[src/rtl/flags_pkg.sv]
// flags_pkg: shared constants for the status-flag register and its save stack.
//   FLAG_C/N/Z/V : bit positions of carry, negative, zero and overflow
//   DEF_WIDTH    : default number of flag bits
//   DEF_DEPTH    : default number of save-stack entries
package flags_pkg;

    localparam int unsigned FLAG_C = 0;
    localparam int unsigned FLAG_N = 1;
    localparam int unsigned FLAG_Z = 2;
    localparam int unsigned FLAG_V = 3;

    localparam int unsigned DEF_WIDTH = 4;
    localparam int unsigned DEF_DEPTH = 4;

endpackage

[src/rtl/flags_lifo.sv]
// flags_lifo: LIFO save stack for flag context.
// Ports:
//   clk, rst : clock, asynchronous active-high reset (clears count only)
//   push     : save din on the stack
//   pop      : request removal of the top entry
//   din      : value to save (current flags)
//   top      : current top entry (valid only when !empty)
//   count    : occupied entries
//   empty    : count == 0
//   full     : count == DEPTH
//   pop_ok   : pop accepted this cycle
// A push together with an accepted pop overwrites the top entry in place
// (swap), leaving count unchanged.
module flags_lifo
    import flags_pkg::*;
#(
    parameter int unsigned WIDTH = DEF_WIDTH,
    parameter int unsigned DEPTH = DEF_DEPTH,
    localparam int unsigned CW   = $clog2(DEPTH + 1)
) (
    input  logic             clk,
    input  logic             rst,
    input  logic             push,
    input  logic             pop,
    input  logic [WIDTH-1:0] din,
    output logic [WIDTH-1:0] top,
    output logic [CW-1:0]    count,
    output logic             empty,
    output logic             full,
    output logic             pop_ok
);

    // Storage is rounded up to a power of two so the index has an exact width;
    // slots at or above DEPTH are never addressed.
    localparam int unsigned AW    = (DEPTH > 1) ? $clog2(DEPTH) : 1;
    localparam int unsigned SLOTS = 1 << AW;

    logic [WIDTH-1:0] mem [SLOTS];
    logic [AW-1:0]    top_idx;
    logic [AW-1:0]    wr_idx;
    logic             push_ok;

    always_comb begin
        empty   = (count == '0);
        full    = (count == CW'(DEPTH));
        pop_ok  = pop && !empty;
        // A pop frees the top slot in the same cycle, so push is accepted even when full.
        push_ok = push && (!full || pop_ok);
        top_idx = AW'(count - CW'(1));
        wr_idx  = pop_ok ? top_idx : AW'(count);
        top     = mem[top_idx];
    end

    // Storage has no reset; count guarantees no entry is read before written.
    always_ff @(posedge clk) begin
        if (push_ok) begin
            mem[wr_idx] <= din;
        end
    end

    always_ff @(posedge clk or posedge rst) begin
        if (rst) begin
            count <= '0;
        end else if (push_ok && !pop_ok) begin
            count <= count + CW'(1);
        end else if (pop_ok && !push_ok) begin
            count <= count - CW'(1);
        end
    end

endmodule

[src/rtl/flags_stack.sv]
// flags_stack: processor status-flag register with per-bit write mask,
// carry set/clear and a LIFO save/restore stack.
// Optional feature macro: FLAGS_CHK_EN (adds sticky err port, misuse
// detection and a simulation check that sc and cc are not both asserted).
// Ports:
//   clk, rst : clock, asynchronous active-high reset
//   load     : merge in into flags under mask
//   mask     : per-bit write enable for load
//   in       : flag values from ALU
//   sc, cc   : force carry to 1 / 0 (sc wins)
//   push     : save current flags onto the stack
//   pop      : restore flags from the stack top (overrides load/sc/cc)
//   out      : registered current flags
//   count    : occupied stack entries
//   empty    : count == 0
//   full     : count == DEPTH
//   err      : sticky misuse flag (FLAGS_CHK_EN only)
module flags_stack
    import flags_pkg::*;
#(
    parameter int unsigned WIDTH = DEF_WIDTH,
    parameter int unsigned DEPTH = DEF_DEPTH,
    localparam int unsigned CW   = $clog2(DEPTH + 1)
) (
    input  logic             clk,
    input  logic             rst,
    input  logic             load,
    input  logic [WIDTH-1:0] mask,
    input  logic [WIDTH-1:0] in,
    input  logic             sc,
    input  logic             cc,
    input  logic             push,
    input  logic             pop,
    output logic [WIDTH-1:0] out,
    output logic [CW-1:0]    count,
    output logic             empty,
    output logic             full
`ifdef FLAGS_CHK_EN
    ,
    output logic             err
`endif
);

    logic [WIDTH-1:0] top;
    logic [WIDTH-1:0] base;
    logic [WIDTH-1:0] nxt;
    logic             pop_ok;

    flags_lifo #(
        .WIDTH (WIDTH),
        .DEPTH (DEPTH)
    ) u_lifo (
        .clk    (clk),
        .rst    (rst),
        .push   (push),
        .pop    (pop),
        .din    (out),
        .top    (top),
        .count  (count),
        .empty  (empty),
        .full   (full),
        .pop_ok (pop_ok)
    );

    always_comb begin
        base = load ? ((out & ~mask) | (in & mask)) : out;
        nxt  = base;
        if (sc) begin
            nxt[FLAG_C] = 1'b1;
        end else if (cc) begin
            nxt[FLAG_C] = 1'b0;
        end
        if (pop_ok) begin
            nxt = top;
        end
    end

    always_ff @(posedge clk or posedge rst) begin
        if (rst) begin
            out <= '0;
        end else begin
            out <= nxt;
        end
    end

`ifdef FLAGS_CHK_EN
    logic misuse;

    assign misuse = (push && full && !pop) || (pop && empty);

    always_ff @(posedge clk or posedge rst) begin
        if (rst) begin
            err <= 1'b0;
        end else if (misuse) begin
            err <= 1'b1;
        end
    end

`ifndef SYNTHESIS
    always_ff @(posedge clk) begin
        if (!rst) begin
            assert (!(sc && cc))
            else $warning("flags_stack: sc and cc asserted in the same cycle");
        end
    end
`endif
`endif

endmodule

[config.mk]
export PLATFORM = ihp-sg13g2
export DESIGN_NAME = flags_stack
export DESIGN_NICKNAME = d
export VERILOG_FILES = /design/src/rtl/flags_pkg.sv /design/src/rtl/flags_lifo.sv /design/src/rtl/flags_stack.sv
export SDC_FILE = /design/constraint.sdc
export NUM_CORES = 1
export LEC_CHECK = 0
export ABC_AREA = 1
export BUFFER_PORTS_ARGS = -buffer_cell sg13g2_buf_2
export CELL_PAD_IN_SITES_DETAIL_PLACEMENT = 1
export CELL_PAD_IN_SITES_GLOBAL_PLACEMENT = 2
export CORE_MARGIN = 25
export CORE_UTILIZATION = 35
export DETAILED_ROUTE_END_ITERATION = 8
export GPL_TIMING_DRIVEN = 1
export PLACE_DENSITY_LB_ADDON = 0.1
export SYNTH_ARGS = -nofsm -noshare
export SYNTH_HDL_FRONTEND = slang
export SYNTH_HIERARCHICAL = 1
export SYNTH_SLANG_ARGS = --single-unit
[constraint.sdc]
create_clock -name clk -period 1.4 [get_ports clk]
set_input_delay 0.07 -clock clk [delete_from_list [all_inputs] [get_ports clk]]
set_output_delay 0.07 -clock clk [all_outputs]
set_load 0.01 [all_outputs]
Yosys cells after proc, flatten, opt, wreduce, memory -nomap -nowiden --
Memories as Yosys holds them, arrays and structs flattened. Cells that the tools add are included.
Operators by class: muxes and demuxes 9, reductions and logical operators 13, add/subtract/negate cells 2, eq/ne operators 1, bitwise logic cells 4
Operator list (count):
- AND 4 bit | 2
- two-way mux 4 bit | 2
- two-way mux 3 bit | 2
- logical AND 1 bit | 4
- logical NOT 1 bit | 4
- two-way mux 1 bit | 4
- NOT 4 bit | 1
- bitwise OR 4 bit | 1
- nonzero test 2 bit | 2
- nonzero test 4 bit | 1
- adder 3 x 1 -> 3 bit, second input constant | 1
- equality test 3 bit, second input constant | 1
- logical NOT 3 bit | 1
- subtractor 3 x 1 -> 3 bit, second input constant | 1
- two-way mux 2 bit | 1
- logical OR 1 bit | 1
Storage, ports and cells: output and inout bits 9, input port bits 15, logic and storage cells 33, memory bits (writable) 16, register bits after elaboration 7, memories 1
Memory list:
- u_lifo.mem | words 4, width 4, read ports 1, clocked after memory_dff 0, wr ports 1, line flags_lifo.sv:38 | logic [WIDTH-1:0] mem [SLOTS];

Depth between registers and ports, before layout --
Gate-level depths: netlist of run 1.
depth in word-level cells 9, depth in mapped cells 10, depth with buffers taken out 9

Modules after synthesis --
Netlist of run 1, hierarchy kept.
Modules (own cells, without submodules):
- flags_lifo | seq. area each 930.8 um^2, area an instance 1879.6 um^2, instances 1, cells an instance 130
- flags_stack | seq. area each 196.0 um^2, area an instance 408.1 um^2, instances 1, cells an instance 30

Worst setup path after synthesis of run 1 --
OpenSTA, ideal clock, no wires.
kind reg-to-reg, from reg u_lifo.count[0], to mem u_lifo/mem[3][0] in the netlist's numbering, arrival 945 ps, buffers on the path 1, slack 336 ps, clock period less this slack 1064 ps, setup time 119 ps, cell stages (with the launch flop) 11, required time 1281 ps, cells stage by stage dfrbpq_1 > nor2_2 > nand2_2 > inv_2 > nor2_2 > nand2_1 > nand2b_1 > buf_4 > nand2_2 > nand2_1 > nand2_1
Between the ends: word-level cells in the longest chain between the ends 7, elaborated cells between the ends (all ways) 11, classes of those cells add/sub (1); eq/ne (1); mux (3); reduce/logical (6)
Ends and longest elaborated chain:
- start: declaration | line flags_lifo.sv:27 | output logic [CW-1:0] count,
- start signal: assignment | line flags_lifo.sv:65 | count <= count + CW'(1);
- start signal: assignment | line flags_lifo.sv:67 | count <= count - CW'(1);
- logical NOT 3 bit (*) | line flags_lifo.sv:44 | empty = (count == '0);
- net empty | line flags_stack.sv:36 | output logic empty,
- logical NOT 1 bit (*) | line flags_lifo.sv:46 | pop_ok = pop && !empty;
- logical AND 1 bit (*) | line flags_lifo.sv:46
- net pop_ok | line flags_stack.sv:47 | logic pop_ok;
- logical OR 1 bit | line flags_lifo.sv:48 | push_ok = push && (!full || pop_ok);
- logical AND 1 bit | line flags_lifo.sv:48
- two-way mux 1 bit | line flags_lifo.sv:56 | if (push_ok) begin
- two-way mux 1 bit (not written as such) | line flags_lifo.sv:57 | mem[wr_idx] <= din;
- end: declaration | line flags_lifo.sv:38
The timed path passes the listed nets; every way through them passes the cells marked *.

Final worst setup path of run 1 --
from reg u_lifo.count[0], to mem u_lifo/mem[3][0] in the netlist's numbering
Between the ends: word-level cells in the longest chain between the ends 7, elaborated cells between the ends (all ways) 11, classes of those cells add/sub (1); eq/ne (1); mux (3); reduce/logical (6)
Ends and longest elaborated chain (line):
- logical NOT 3 bit (*) | flags_lifo.sv:44
- logical NOT 1 bit (*) | flags_lifo.sv:46
- logical AND 1 bit (*) | flags_lifo.sv:46
- net pop_ok | flags_stack.sv:47
- logical OR 1 bit | flags_lifo.sv:48
- logical AND 1 bit | flags_lifo.sv:48
- two-way mux 1 bit | flags_lifo.sv:56
- two-way mux 1 bit (not written as such) | flags_lifo.sv:57
Marks and branches as above.

==> results of run 1 <==
## cell families (layout without fill, tap and decap cells)
group                     count (synthesis)  count (layout)  synth area share, %
AOI/OAI and AO/OA                        22              22                 10.4
xor gates and xnor gates                  1               1                0.634
buffers and inverters                    18              51                 5.16
DFF                                      23              23                 49.3
other                                     1              16                0.317
and+or+nand+nor                          95              95                 34.3
## metrics by stage
step	instance area [µm²]	util, %	total power [mW]	hold slack, ps
2_1_floorplan	2400	-	2.07	178
3_3_place_gp	2620	41.2	2.39	251
3_5_place_dp	2620	41.2	2.42	258
4_1_cts	2700	42.4	2.70	50.4
5_1_grt	2700	42.4	2.85	53.0
6_report	2700	42.4	2.67	55.3
## layout by cell type (no fill, tap or decap)
cell type	n
nand2_1	50
nand3_1	25
buf_2	23
dfrbpq_1	23
inv_1	16
tiehi	16
nand2_2	8
a22oi_1	7
buf_1	6
a21oi_1	5
buf_4	5
nor2_1	4
o21ai_1	4
a21o_1	4
nor2_2	3
nor2b_1	2
nand2b_1	2
a21oi_2	2
inv_2	1
xnor2_1	1
nor3_1	1
## metal layers
metal	vias to the layer above	routed length [µm]	global-route usage (%)
Metal1	623	-	-
Metal5	-	0	0
Metal4	0	115	0
Metal2	515	2770	10.1
Metal3	18	2190	6.86
## worst max-delay path: cells and delay by family (launching register included)
family / cells / cell delay (ps)
buffers and inverters: 2 / 220
AND/OR/NAND/NOR: 8 / 640
flip-flops: 1 / 270
## path summary, 6_finish.rpt
kind                                  start                to  cells past startpoint
setup / recovery            u_lifo/count[0]  u_lifo/mem[3][0]                     10
hold / removal                        in[2]            out[2]                      3
setup reg to reg            u_lifo/count[0]  u_lifo/mem[3][0]                     10
hold reg to reg            u_lifo/mem[2][1]  u_lifo/mem[2][1]                      2
max in group asynchronous               rst            out[2]                      2
min in group asynchronous               rst   u_lifo/count[0]                      2
## area by class of cell
class	count	area share, %
clock inverter	1	0.202
clock buffer	5	2.69
tie	16	4.30
sequential	23	41.8
timing repair buffer	29	9.35
inverter	16	3.30
multi-input combinational	118	38.4
## where the power goes
| group | total [mW] | internal [mW] | switching, mW |
|---|---|---|---|
| Clock | 0.279 | 0.134 | 0.145 |
| Combinational | 0.881 | 0.346 | 0.535 |
| Sequential | 1.51 | 1.32 | 0.195 |
| Total | 2.67 | 1.80 | 0.875 |
## registers in the layout, summed over array words and instances (netlist names)
name          cells
u_lifo/mem       16
out               4
u_lifo/count      3
==> results.yml, run 1 <==
die:
  boundaryPins: 24
  die_y_um: 131
  start_util_pct: 36.0
  core_area_um2: 6360
  taps: 0
  die_w_um: 131
  die_area_um2: 17100
  rows: 21
global_route:
  track_usage_pct: 4.15
  grt_max_degree: 9
  grt_overflow: 0
  grt_pass1_vias: 1244
  antenna_found_initial: 0
  grt_first_pass_wirelength_um: 7830
worst_setup_path:
  critPathArrivalTime_ps: 1320
  critical-path-slowest-cell: "dfrbpq_1"
  reg2reg_slack_ps: 160
  path_class: "register to register"
  cp-end-kind: "register"
  slowest_delay_ps: 270
  crit_fanout: 8
  cpMostUsedCell: "nand2_1"
  cp_cell_sequence: "nor2_2 -> nand2_2 -> inv_2 -> nor2_2 -> nand2_1 -> nand2b_1 -> buf_1 -> nand2_2 -> nand2_1 -> nand2_1"
  cp-start-kind: "register"
  worstPathRequired_ps: 1480
synth:
  yosys_warnings: 4
  yosys-top-cells-count: "nand2_1, nand3_1, dfrbpq_1"
  synth_cell_types: 19
  synth_area_um2: 2290
  synthFlopType: "dfrbpq_1"
  yosysMostFrequentCell: "nand2_1"
  synth_area_leaders: "dfrbpq_1, nand2_1, nand3_1"
  synth_area_per_cell_um2: 14.3
  synth_top_area_share_pct: 49.3
  ys_seq_area_share_pct: 49.3
  synth_top_area_cell: "dfrbpq_1"
  synth-seq-cells: 23
  syn_inst: 160
timing:
  finalCriticalPeriod_ps: 1240
  fmax_mhz: 804
  clock_skew_ps: 4.08
  fin_crit_sh_pct: 88.8
  hold_viol_final: 0
  worst-slew-pin-transition_ps: 192
  rsz0062_at_grt: "false"
  slew_violations: 0
  setup_viol: 0
  setup_ws_ps: 156
  fin_tns_setup_ps: 0
  max_slew_margin_pct: 92.3
  fanout_violations: 0
cells_and_area:
  final-seq-area_um2: 1130
  multiInputGateArea_um2: 1040
  nets: 224
  stdcell_count: 208
  areaGrowthSynthToFinish_pct: 17.9
  fillers: 490
  antenna_cells: 0
  drive_gt1_share_pct: 20.2
clock_network:
  h-tree-depth: 2
  clk_pin_slew_ps: 50
  cts_resized: 0
  clock_path_buffers: 2
  clock_sink_count: 23
  postCtsSetupBuffers: 0
  cts_root_buf: "buf_4"
  cts_tree: "done"
  holdBufCountCts: 0
  clock_latency_ps: 190
  cts_buffers: 5
placed_design:
  dp_hpwl_um: 4230
  io_buffers: 23
  gp_congestion: 0.484
  dpl.cell_count: 202
  place_ws_ps: 174
outcome:
  outcome: "complete, no violations"
drt:
  firstDrtPassIters: 4
  vias: 1156
  drt_iter0_markers: 54
  drt-total-wl_um: 5070
  viasPerCell: 5.56
  drc_errors: 0
  wl_per_cell_um: 24.4
  drtAntennaViolNets: 0
power:
  power_density_nw_per_um2: 990
  ir_drop_uv: 7030
  leakagePower_nw: 216
worst_hold_path:
  hold_path_class: "primary input to register"
job:
  drv_cap: 0
Note: power is estimated with default switching activity, not from simulation.
==> run 2, diff against run 1 <==
CORE_UTILIZATION = 36   (was 35)
CTS_BUF_LIST = sg13g2_buf_4 sg13g2_buf_8   (was not set)
==> results.yml, run 2 (synthesized netlist as in run 1, its figures left out) <==
outcome:
  outcome: "complete, no violations"
worst_setup_path:
  slowest_delay_ps: 260
  cpMostUsedCell: "nand2_1"
  worstSetupStartpoint: "u_lifo/count[0]"
  critPathArrivalTime_ps: 1350
  rr_worst_depth: 10
  cp-start-kind: "register"
  reg2reg_from: "u_lifo/count[0]"
  cp_cell_sequence: "nor2_2 -> nand2_2 -> inv_2 -> nor2_2 -> nand2_1 -> nand2b_1 -> buf_1 -> nand2_2 -> nand2_1 -> nand2_1"
  cp-end-kind: "register"
  crit_fanout: 8
  worstPathRequired_ps: 1480
  critical-path-slowest-cell: "dfrbpq_1"
  path_class: "register to register"
cells_and_area:
  drive_gt1_share_pct: 20.2
  final_cell_mix: "nand2_1, nand3_1, buf_2, dfrbpq_1"
  largest_reg_flops: 16
  nets: 224
  final_common_cell: "nand2_1"
  fillers: 451
  areaGrowthSynthToFinish_pct: 17.9
  top_regs: "u_lifo/mem: 16 flops, out: 4 flops, u_lifo/count: 3 flops"
  antenna_cells: 0
  largest-register: "u_lifo/mem"
clock_network:
  h-tree-depth: 2
  cts_resized: 0
  postCtsSetupBuffers: 0
  cts_tree: "done"
  clock_sink_count: 23
  cts_buffers: 5
  clock_latency_ps: 200
  holdBufCountCts: 0
  clock_path_buffers: 2
  cts_root_buf: "buf_4"
  clk_pin_slew_ps: 50
worst_hold_path:
  hold_start: "in[1]"
  hold_path_class: "primary input to register"
  min_path_cells: 3
timing:
  fmax_mhz: 785
  slew_violations: 0
  fanout_violations: 0
  worst-slew-pin-transition_ps: 192
  finalCriticalPeriod_ps: 1270
  rsz0062_at_grt: "false"
  hold_viol_final: 0
  clock_skew_ps: 6.17
  setup_ws_ps: 127
  max_slew_margin_pct: 92.4
  fin_crit_sh_pct: 91.0
  fin_tns_setup_ps: 0
  setup_viol: 0
global_route:
  grt_overflow: 0
  grt_first_pass_wirelength_um: 8110
  antenna_found_initial: 0
  track_usage_pct: 4.27
  grt_pass1_vias: 1240
  grt_max_degree: 9
placed_design:
  gp_congestion: 0.517
  io_buffers: 23
  dp_hpwl_um: 4200
  place_ws_ps: 157
job:
  drv_cap: 0
drt:
  drt_iter0_markers: 57
  firstDrtPassIters: 4
  drc_errors: 0
  viasPerCell: 5.75
  drt-total-wl_um: 5190
  vias: 1197
  wl_per_cell_um: 25.0
  drtAntennaViolNets: 0
die:
  start_util_pct: 38.2
  die_y_um: 130
  core_area_um2: 5990
  taps: 0
  boundaryPins: 24
  rows: 20
  die_w_um: 130
  die_area_um2: 16800
power:
  ir_drop_uv: 6660
  leakagePower_nw: 196
  power_density_nw_per_um2: 998
[run 2: path summary, 6_finish.rpt]
check,to,slack (ps)
worst min-delay path,out[1],50
min in group asynchronous,u_lifo/count[0],140
worst max-delay path,u_lifo/mem[3][0],130
worst min register to register,u_lifo/mem[2][3],290
max in group asynchronous,out[3],1220
worst max register to register,u_lifo/mem[3][0],130
[run 2: critical path: cells and delay by family, from the launching register on]
kind | cells | cell delay [ps]
DFF | 1 | 260
and+or+nand+nor | 8 | 710
buffers and inverters | 2 | 180
[run 2: power breakdown]
group / switching (mW) / total [mW] / internal, mW
clock network: 0.153 / 0.287 / 0.134
registers: 0.181 / 1.50 / 1.32
logic: 0.561 / 0.907 / 0.346
[run 2: cell type report]
type / instances / area, µm² / area share [%]
clock buffers: 5 / 72.6 / 2.69
repair buffers: 29 / 252 / 9.35
tie cells: 16 / 116 / 4.30
clock inverters: 1 / 5.44 / 0.202
flip-flops and latches: 23 / 1130 / 41.8
inverters: 16 / 88.9 / 3.30
multi-input cells: 118 / 1040 / 38.4
[run 2: routing by layer]
layer / wire length, µm / vias to the layer above / track usage [%]
Metal5: 0 / - / 0
Metal4: 55 / 0 / 0
Metal3: 2430 / 10 / 7.36
Metal2: 2700 / 559 / 10.0
Metal1: - / 628 / -
[run 2: through the flow]
step	util [%]	total power, mW	std cells	hold WS (ps)	instance area, µm²
detailed placement	43.8	2.42	202	256	2620
finish	45.1	2.69	208	47.0	2700
floorplan	-	2.07	175	178	2400
global route	45.1	2.88	208	39.4	2700
global placement	43.8	2.38	202	252	2620
CTS	45.1	2.72	208	45.3	2700
==> run 3, diff against run 2 <==
PLACE_DENSITY = 0.86   (was not set)
PLACE_DENSITY_LB_ADDON = not set   (was 0.1)
clock period = 1.3 ns   (was 1.4 ns; I/O delays follow)
==> results.yml, run 3 (synthesized netlist as in run 1, its figures left out) <==
power:
  power_density_nw_per_um2: 1070
  ir_drop_uv: 9430
  leakagePower_nw: 193
timing:
  setup_viol: 0
  max_slew_margin_pct: 92.5
  setup_ws_ps: 149
  fin_crit_sh_pct: 88.6
  holdWs_ps: 43.5
  clock_skew_ps: 2.50
  finalCriticalPeriod_ps: 1150
  worst-slew-pin-transition_ps: 189
  hold_viol_final: 0
  rsz0062_at_grt: "false"
  fanout_violations: 0
  fmax_mhz: 869
  slew_violations: 0
  fin_tns_setup_ps: 0
placed_design:
  dpl.cell_count: 202
  dp_hpwl_um: 3940
  place_ws_ps: 106
  gp_congestion: 0.518
  io_buffers: 23
worst_setup_path:
  worstPathRequired_ps: 1380
  reg2reg_to: "u_lifo/mem[3][0]"
  cp-end-kind: "register"
  reg2reg_slack_ps: 150
  path_delay_family: "simple AND/OR/NAND/NOR gates"
  cp_cell_sequence: "inv_1 -> nand3_1 -> a21oi_2 -> buf_1 -> nand2_2 -> nand2_1 -> nand2_1"
  critical-path-slowest-cell: "dfrbpq_2"
  path_class: "register to register"
  slowest_delay_ps: 230
  reg2reg_from: "u_lifo/count[0]"
  rr_worst_depth: 7
  cp-start-kind: "register"
  cp_num_buf_inv: 2
  cpMostUsedCell: "nand2_1"
  crit_fanout: 8
  critPathArrivalTime_ps: 1230
cells_and_area:
  areaGrowthSynthToFinish_pct: 18.1
  drive_gt1_share_pct: 21.2
  final_common_cell: "nand2_1"
  fillers: 454
  top_regs: "u_lifo/mem: 16 flops, out: 4 flops, u_lifo/count: 3 flops"
  fin_util_pct: 45.1
  largest-register: "u_lifo/mem"
  nets: 224
  final_cell_mix: "nand2_1, nand3_1, buf_2"
  largest_reg_flops: 16
  final-seq-area_um2: 1130
  antenna_cells: 0
  multiInputGateArea_um2: 1040
  stdcell_count: 208
global_route:
  grt_first_pass_wirelength_um: 7850
  antenna_found_initial: 0
  grt_pass1_vias: 1263
  track_usage_pct: 4.09
  grt_overflow: 0
  grt_max_degree: 9
drt:
  drt_iter0_markers: 32
  vias: 1172
  drc_errors: 0
  viasPerCell: 5.63
  wl_per_cell_um: 23.3
  drt-total-wl_um: 4850
  firstDrtPassIters: 4
  drtAntennaViolNets: 0
die:
  core_area_um2: 5990
  taps: 0
  start_util_pct: 38.2
  boundaryPins: 24
  die_w_um: 130
  die_y_um: 130
  die_area_um2: 16800
  rows: 20
worst_hold_path:
  min_path_cells: 3
  hold_start: "in[2]"
  hold_path_class: "primary input to register"
  whs_endpoint: "out[2]"
clock_network:
  cts_buffers: 5
  cts_resized: 0
  postCtsSetupBuffers: 0
  clock_sink_count: 23
  h-tree-depth: 2
  holdBufCountCts: 0
  cts_root_buf: "buf_4"
  clock_latency_ps: 190
  clk_pin_slew_ps: 40
  cts_tree: "done"
  clock_path_buffers: 2
outcome:
  outcome: "complete, no violations"
job:
  drv_cap: 0
[run 3: changes by cell type in the layout (fill, tap and decap cells not counted)]
cell | previous run | this run
dfrbpq_2 | 0 | 1
buf_1 | 6 | 5
buf_2 | 23 | 24
dfrbpq_1 | 23 | 22
[run 3: how the worst max path moves through the flow]
stage                     from          endpoint  slack [ps]  cells after the start
2_1_floorplan  u_lifo/count[0]  u_lifo/mem[3][0]         240                     10
3_3_place_gp   u_lifo/count[0]  u_lifo/mem[3][3]         180                      7
3_5_place_dp   u_lifo/count[0]  u_lifo/mem[3][1]         110                     10
4_1_cts        u_lifo/count[0]  u_lifo/mem[3][1]          90                     10
5_1_grt        u_lifo/count[1]  u_lifo/mem[3][3]          20                     10
6_report       u_lifo/count[0]  u_lifo/mem[3][0]         150                      7
[run 3: stage by stage]
stage,power (mW),instance area [µm²]
after floorplan,2.23,2400
after global placement,2.56,2620
after detailed placement,2.59,2620
after CTS,2.90,2700
after global routing,3.10,2700
final,2.88,2700
[run 3: tightest hold or removal path: stages]
cell     delay [ps]
buf_2            60
nand3_1          40
a22oi_1          50
[run 3: cell type report]
| cell class | instances | area share (%) |
|---|---|---|
| repair buffers | 29 | 9.40 |
| multi-input cells | 118 | 38.3 |
| clock inverters | 1 | 0.201 |
| clock buffers | 5 | 2.69 |
| tie cells | 16 | 4.30 |
| flip-flops and latches | 23 | 41.8 |
| inverters | 16 | 3.29 |
[run 3: power breakdown]
group          switching, mW  internal, mW
clock network          0.157         0.144
registers              0.188          1.42
logic                  0.591         0.377
[run 3: layer usage]
layer   GRT usage (%)  vias up  wire [µm]
Metal5              0        -          0
Metal4              0        0         54
Metal3           6.66       14       2140
Metal2           10.1      538       2650
Metal1              -      620          -
